<file path="src/rtl/ram_access_ctrl.sv">
// ram_access_ctrl: one-at-a-time byte request sequencer in front of the 4x8 bit-cell RAM.
// Sweeps the array to zero after reset and on demand. Drives registered RAM controls and
// holds the completed response until it is consumed.
module ram_access_ctrl #(
  parameter int unsigned ADDR_W   = 2,
  parameter int unsigned DATA_W   = 8,
  parameter int unsigned READ_LAT = 1
) (
  input  logic              clk,
  input  logic              rst_n,
  input  logic              req_valid,
  output logic              req_ready,
  input  logic              req_we,
  input  logic [ADDR_W-1:0] req_addr,
  input  logic [DATA_W-1:0] req_wdata,
  input  logic              clr_req,
  output logic              rsp_valid,
  input  logic              rsp_ready,
  output logic              rsp_we,
  output logic [DATA_W-1:0] rsp_rdata,
  output logic              busy,
  output logic              mem_en,
  output logic              mem_rw,
  output logic [ADDR_W-1:0] mem_addr,
  output logic [DATA_W-1:0] mem_wdata,
  input  logic [DATA_W-1:0] mem_rdata
);

  localparam int unsigned DEPTH = 2 ** ADDR_W;
  localparam int unsigned LAT_W = (READ_LAT > 1) ? $clog2(READ_LAT) : 1;

  localparam logic [2:0] S_CLEAR = 3'd0;
  localparam logic [2:0] S_IDLE  = 3'd1;
  localparam logic [2:0] S_WRITE = 3'd2;
  localparam logic [2:0] S_READ  = 3'd3;
  localparam logic [2:0] S_RESP  = 3'd4;

  localparam logic [ADDR_W-1:0] LAST_ADDR = ADDR_W'(DEPTH - 1);
  localparam logic [LAT_W-1:0]  LAST_LAT  = LAT_W'(READ_LAT - 1);

  logic [2:0]        r_state;
  logic [ADDR_W-1:0] r_cnt;
  logic [LAT_W-1:0]  r_lat;
  logic              r_mem_en;
  logic              r_mem_rw;
  logic [ADDR_W-1:0] r_mem_addr;
  logic [DATA_W-1:0] r_mem_wdata;
  logic              r_rsp_valid;
  logic              r_rsp_we;
  logic [DATA_W-1:0] r_rsp_rdata;
  logic              r_busy;

  logic [2:0]        w_state_nxt;
  logic [ADDR_W-1:0] w_cnt_nxt;
  logic [LAT_W-1:0]  w_lat_nxt;
  logic              w_mem_en_nxt;
  logic              w_mem_rw_nxt;
  logic [ADDR_W-1:0] w_mem_addr_nxt;
  logic [DATA_W-1:0] w_mem_wdata_nxt;
  logic              w_rsp_valid_nxt;
  logic              w_rsp_we_nxt;
  logic [DATA_W-1:0] w_rsp_rdata_nxt;
  logic              w_busy_nxt;

  assign req_ready = (r_state == S_IDLE) & ~clr_req;
  assign rsp_valid = r_rsp_valid;
  assign rsp_we    = r_rsp_we;
  assign rsp_rdata = r_rsp_rdata;
  assign busy      = r_busy;
  assign mem_en    = r_mem_en;
  assign mem_rw    = r_mem_rw;
  assign mem_addr  = r_mem_addr;
  assign mem_wdata = r_mem_wdata;

  // State and registered-output update; reset parks in CLEAR with everything low
  always_ff @(posedge clk or negedge rst_n) begin
    if (!rst_n) begin
      r_state     <= S_CLEAR;
      r_cnt       <= '0;
      r_lat       <= '0;
      r_mem_en    <= 1'b0;
      r_mem_rw    <= 1'b0;
      r_mem_addr  <= '0;
      r_mem_wdata <= '0;
      r_rsp_valid <= 1'b0;
      r_rsp_we    <= 1'b0;
      r_rsp_rdata <= '0;
      r_busy      <= 1'b0;
    end else begin
      r_state     <= w_state_nxt;
      r_cnt       <= w_cnt_nxt;
      r_lat       <= w_lat_nxt;
      r_mem_en    <= w_mem_en_nxt;
      r_mem_rw    <= w_mem_rw_nxt;
      r_mem_addr  <= w_mem_addr_nxt;
      r_mem_wdata <= w_mem_wdata_nxt;
      r_rsp_valid <= w_rsp_valid_nxt;
      r_rsp_we    <= w_rsp_we_nxt;
      r_rsp_rdata <= w_rsp_rdata_nxt;
      r_busy      <= w_busy_nxt;
    end
  end

  // Next state and next registered outputs; RAM controls idle low unless a state drives them
  always_comb begin
    w_state_nxt     = r_state;
    w_cnt_nxt       = r_cnt;
    w_lat_nxt       = r_lat;
    w_mem_en_nxt    = 1'b0;
    w_mem_rw_nxt    = 1'b0;
    w_mem_addr_nxt  = '0;
    w_mem_wdata_nxt = '0;
    w_rsp_valid_nxt = r_rsp_valid;
    w_rsp_we_nxt    = r_rsp_we;
    w_rsp_rdata_nxt = r_rsp_rdata;
    w_busy_nxt      = 1'b0;

    case (r_state)
      S_CLEAR: begin
        // Sweep ends the edge after the last address was driven
        if (r_mem_en && (r_mem_addr == LAST_ADDR)) begin
          w_state_nxt = S_IDLE;
          w_cnt_nxt   = '0;
        end else begin
          w_mem_en_nxt   = 1'b1;
          w_mem_rw_nxt   = 1'b1;
          w_mem_addr_nxt = r_cnt;
          w_busy_nxt     = 1'b1;
          if (r_cnt != LAST_ADDR) begin
            w_cnt_nxt = r_cnt + ADDR_W'(1);
          end
        end
      end

      S_IDLE: begin
        if (clr_req) begin
          w_state_nxt = S_CLEAR;
          w_cnt_nxt   = '0;
        end else if (req_valid) begin
          w_mem_en_nxt    = 1'b1;
          w_mem_rw_nxt    = req_we;
          w_mem_addr_nxt  = req_addr;
          w_mem_wdata_nxt = req_we ? req_wdata : '0;
          w_lat_nxt       = '0;
          w_state_nxt     = req_we ? S_WRITE : S_READ;
        end
      end

      S_WRITE: begin
        w_rsp_valid_nxt = 1'b1;
        w_rsp_we_nxt    = 1'b1;
        w_rsp_rdata_nxt = '0;
        w_state_nxt     = S_RESP;
      end

      S_READ: begin
        if (r_lat == LAST_LAT) begin
          w_rsp_valid_nxt = 1'b1;
          w_rsp_we_nxt    = 1'b0;
          w_rsp_rdata_nxt = mem_rdata;
          w_state_nxt     = S_RESP;
        end else begin
          w_mem_en_nxt   = 1'b1;
          w_mem_addr_nxt = r_mem_addr;
          w_lat_nxt      = r_lat + LAT_W'(1);
        end
      end

      S_RESP: begin
        if (rsp_ready) begin
          w_rsp_valid_nxt = 1'b0;
          w_state_nxt     = S_IDLE;
        end
      end

      default: begin
        w_state_nxt = S_CLEAR;
        w_cnt_nxt   = '0;
      end
    endcase
  end

endmodule
</file>
<file path="config.mk">
export PLATFORM = ihp-sg13g2
export DESIGN_NAME = ram_access_ctrl
export DESIGN_NICKNAME = d
export VERILOG_FILES = /design/src/rtl/ram_access_ctrl.sv
export SDC_FILE = /design/constraint.sdc
export NUM_CORES = 1
export LEC_CHECK = 0
export BUFFER_PORTS_ARGS = -buffer_cell sg13g2_buf_2
export CAP_MARGIN = 30
export CORE_MARGIN = 25
export CORE_UTILIZATION = 53
export DETAILED_ROUTE_END_ITERATION = 12
export PLACE_DENSITY = 0.85
export SKIP_CTS_REPAIR_TIMING = 1
export SYNTH_ARGS = -nofsm -noshare
export SYNTH_HDL_FRONTEND = slang
export SYNTH_SLANG_ARGS = --single-unit
</file>
<file path="constraint.sdc">
create_clock -name clk -period 1.35 [get_ports clk]
set_input_delay 0 -clock clk [delete_from_list [all_inputs] [get_ports clk]]
set_output_delay 0 -clock clk [all_outputs]
set_load 0.005 [all_outputs]
</file>
After elaboration in Yosys (flattened, before gate mapping)
Index checks and enable logic that the tools add are counted.

storage, ports and cells
  flip-flop bits (word level) = 29
  input bits = 24

cells by class
  add/subtract/negate cells = 2
  equal/unequal tests = 14
  muxes and demuxes = 40
  bitwise logic cells = 3
  reductions and logical operators = 11

operator list
  kind                                                                    count
  8-bit two-way mux                                                       5
  8-bit case mux with 2 select lines                                      1
  3-bit two-way mux                                                       5
  3-bit case mux with 5 select lines                                      1
  1-bit two-way mux                                                       14
  2-bit two-way mux                                                       7
  2-bit inequality test (second input constant)                           7
  2-bit case mux with 3 select lines                                      2
  3-bit AND reduction                                                     3
  3-bit by 2-bit equality test with 1-bit output (second input constant)  2
  3-bit inequality test (second input constant)                           2
  1-bit case mux with 2 select lines                                      3
  1-bit case mux with 3 select lines                                      2
  4-bit AND reduction                                                     1
  2-bit nonzero test                                                      2
  3-bit by 1-bit equality test with 1-bit output (second input constant)  1
  3-bit equality test (second input constant)                             1
  3-bit zero test                                                         1
  3-bit nonzero test                                                      1
  3-bit OR reduction                                                      1
  2-bit by 1-bit adder with 2-bit output (second input constant)          1
  2-bit equality test (second input constant)                             1
  1-bit NOT                                                               2
  2-bit AND reduction                                                     1
  other kinds (3)                                                         3

Longest topological paths before layout
  word-level depth = 4
  depth in mapped cells = 5

Least setup slack after synthesis
Ideal clock, no wire load.

  kind = register to register
  from = register r_state[2]
  to = register r_mem_wdata[0] (netlist: mem_wdata[0])
  data arrival time = 0.704 ns
  required time = 1.234 ns
  slack = 0.530 ns
  cell stages (with the launch flop) = 6
  path buffers = 2
  path through = dfrbpq_1 > buf_16 > nor2_2 > and4_1 > buf_8 > and2_1

between the ends
  longest elaborated chain between the ends = 2

ends and longest elaborated chain
  element                                         RTL line  RTL
  from (decl)                                     41        logic [2:0] r_state;
  from (signal assigned)                          90        r_state <= w_state_nxt;
  3-bit by 1-bit equality test with 1-bit output  118       case (r_state)
  8-bit two-way mux                               118
  net w_mem_wdata_nxt[0]                          59        logic [DATA_W-1:0] w_mem_wdata_nxt;
  to (signal assigned)                            96        r_mem_wdata <= w_mem_wdata_nxt;
  to (decl)                                       47        logic [DATA_W-1:0] r_mem_wdata;

The timed path passes the listed nets, and every way through them passes these cells.
A chain may end at the register's enable or synchronous reset.

Final worst setup path
  from = register r_state[0]
  to = register r_mem_addr[0] (netlist: mem_addr[0])

between the ends
  longest elaborated chain between the ends = 2

ends and longest elaborated chain
  element                                                                       RTL line  RTL
  3-bit by 2-bit equality test with 1-bit output, or another cell as far along  118
  2-bit case mux with 3 select lines *                                          118
  net w_mem_addr_nxt[0]                                                         58        logic [ADDR_W-1:0] w_mem_addr_nxt;
  to (signal assigned)                                                          95        r_mem_addr <= w_mem_addr_nxt;
  to (decl)                                                                     46        logic [ADDR_W-1:0] r_mem_addr;

The timed path passes the listed nets; every way through them passes the cells marked *.

==> results.toml <==
[run_status]
status = "finished clean"

[sta]
slew_viol_final = 0
finalSetupTns_ps = 0
max_freq_ghz = 0.894
drv_fanout = 0
max_slew_margin_pct = 91.3
finClkSkew_ps = 12.1
rsz0062_at_grt = "no"
fin_crit_ps = 1120
worst_pin_slew_ps = 219
fin_hold_ws_ps = 2.13
setup_viol = 0
hold_violations = 0
timing.final.crit_share_pct = 82.9

[die]
start_util_pct = 56.3
taps = 0
rows = 16
die_y_um = 114
ioPinCount = 48
dieArea_um2 = 12900
die_w_um = 114
core_area_um2 = 3800

[power]
p_per_area_nw_per_um2 = 863
peakVddDrop_uv = 8250
cellLeakagePower_nw = 79.8

[worst_setup_path]
cp-start-kind = "register"
path_max_fanout = 6
arrival_ps = 1200
reg2reg_from = "r_state[0]$_DFFE_PN0P_"
crit_path_end_kind = "register"
r2r_setup_slack_ps = 230
reg2reg_to = "mem_addr[0]$_DFF_PN0_"
critPathKind = "register to register"
r2r_cells = 4
required_ps = 1430

[placed_design]
dp_hpwl_um = 3660
dp_cells = 157
portBuffers = 47
gp_congestion = 0.555

[synthesis]
yosysWarningCount = 1
synth_seq_cells = 28
syn-num-nets = 131
ys_seq_area_share_pct = 64.0
ys_types = 25
synth_cells = 107
syn_area_um2 = 2140
avgSynthCellArea_um2 = 20.0

[clocking]
h-tree-depth = 2
numCtsBuffers = 5
clock_sinks = 28
clock_latency_ps = 200
clk_pin_slew_ps = 80
clockBufferDepth = 2
clockRootBuffer = "buf_2"
tritoncts = "done"

[finish]
layout_commonest_cell = "buf_2"
syn2layout_area_growth_pct = 35.2
n_antenna_cell = 0
layout_common_cells = "buf_2, dfrbpq_1, dlygate4sd3_1"
nNetsFinal = 208
utilization_pct = 76.2
drive_gt1_share_pct = 30.2
fin_cells = 182
fillCellCount = 157

[routing]
wl_metal4_um = 80
postRouteAntennaNets = 0
routed_wl_um = 5030
top_layer = "Metal4"
metal3WireLength_um = 2090
via_count = 1033
viasPerCell = 5.68
dr.pass1.iters = 4
drc = 0
wl_per_cell_um = 27.6
drt-initial-drc-count = 80
wl_metal2_um = 2860

[min_path]
hold_depth = 3
hold_end = "mem_addr[1]$_DFF_PN0_"
hp-class = "input port to register"
holdCritStartpoint = "req_addr[1]"

[global_route]
grt_pass1_vias = 939
grt-ovfl-total = 0
grt_pass1_wl_um = 6720
grt_util_all_layers_pct = 4.93
grt_max_degree = 9
antenna_found_initial = 0

[flow_run]
max-cap-violations = 0
layout make-up:
type | instances | area, um^2 | area share, %
sequential | 28 | 1370 | 47.3
timing repair buffer | 75 | 811 | 28.0
inverter | 6 | 32.7 | 1.13
multi-input combinational | 68 | 637 | 22.0
clock buffer | 5 | 45.4 | 1.57
per-stage QoR:
step	power [mW]	cell area [um^2]	setup slack [ps]
after floorplan	1.96	2140	530
after global placement	2.21	2530	479
after detailed placement	2.25	2530	439
after CTS	2.47	2570	396
after global routing	2.65	2900	136
final	2.50	2900	231
critical path: stages, from the launching register on:
cell and delay, ps:
dfrbpq_1 250, nor2b_2 190, nand4_1 130, dlygate4sd3_1 400
o21ai_1 40
cell usage after synthesis:
library cell   n  share of area (%)
and4_1         1               0.68
nand3b_1       1               0.59
buf_16         1                2.1
dfrbpq_1      28                 64
nand2_1       19                6.4
nand3_1        1               0.42
or3_2          1               0.68
nor2b_2        1               0.59
nand2b_1       2               0.85
nor2_2         1               0.51
buf_8          1                1.1
buf_2          2               0.85
buf_4          1               0.68
a221oi_1       3                2.0
or4_1          1               0.68
a21oi_1        1               0.42
o21ai_1       15                6.4
a21o_1         3                1.8
or2_1          1               0.42
nor2b_1        1               0.42
nand4_1        2                1.0
and2_1        11                4.7
a22oi_1        1               0.51
nor2_1         2               0.68
inv_1          6                1.5
sequential cells by signal, summed over array words and instances (netlist names):
register and flops:
mem_wdata 8, rsp_rdata 8, r_state 3, mem_addr 2, r_cnt 2, busy 1
mem_en 1, mem_rw 1, rsp_valid 1, rsp_we 1
metal layers:
metal,vias up,global-route usage [%]
Metal5,-,0
Metal2,483,12.8
Metal4,0,0
Metal3,21,7.56
Metal1,529,-
report_power, final:
group / total, mW / switching, mW / internal (mW)
combinational: 0.655 / 0.332 / 0.323
sequential: 1.61 / 0.105 / 1.51
clock: 0.232 / 0.157 / 0.0748
total: 2.50 / 0.594 / 1.91
worst max path at each step:
stage / start / end / slack [ps] / depth (start not counted)
after global placement: r_state[0]$_DFFE_PN0P_ / mem_wdata[0]$_DFF_PN0_ / 480 / 3
after floorplan: r_state[2]$_DFFE_PN0P_ / mem_wdata[0]$_DFF_PN0_ / 530 / 5
after global routing: r_state[0]$_DFFE_PN0P_ / mem_addr[0]$_DFF_PN0_ / 140 / 4
after detailed placement: r_state[0]$_DFFE_PN0P_ / mem_wdata[0]$_DFF_PN0_ / 440 / 3
final: r_state[0]$_DFFE_PN0P_ / mem_addr[0]$_DFF_PN0_ / 230 / 4
after CTS: r_state[0]$_DFFE_PN0P_ / mem_wdata[0]$_DFF_PN0_ / 400 / 3
cell families (layout without fill, tap and decap cells):
| logic type | after synthesis | after routing | share of synthesized area (%) |
|---|---|---|---|
| and+or+nand+nor | 45 | 45 | 18.6 |
| DFF | 28 | 28 | 64.0 |
| AOI/OAI and AO/OA | 23 | 23 | 11.1 |
| buffers and inverters | 11 | 86 | 6.27 |
Note: power is estimated with default switching activity, not from simulation.
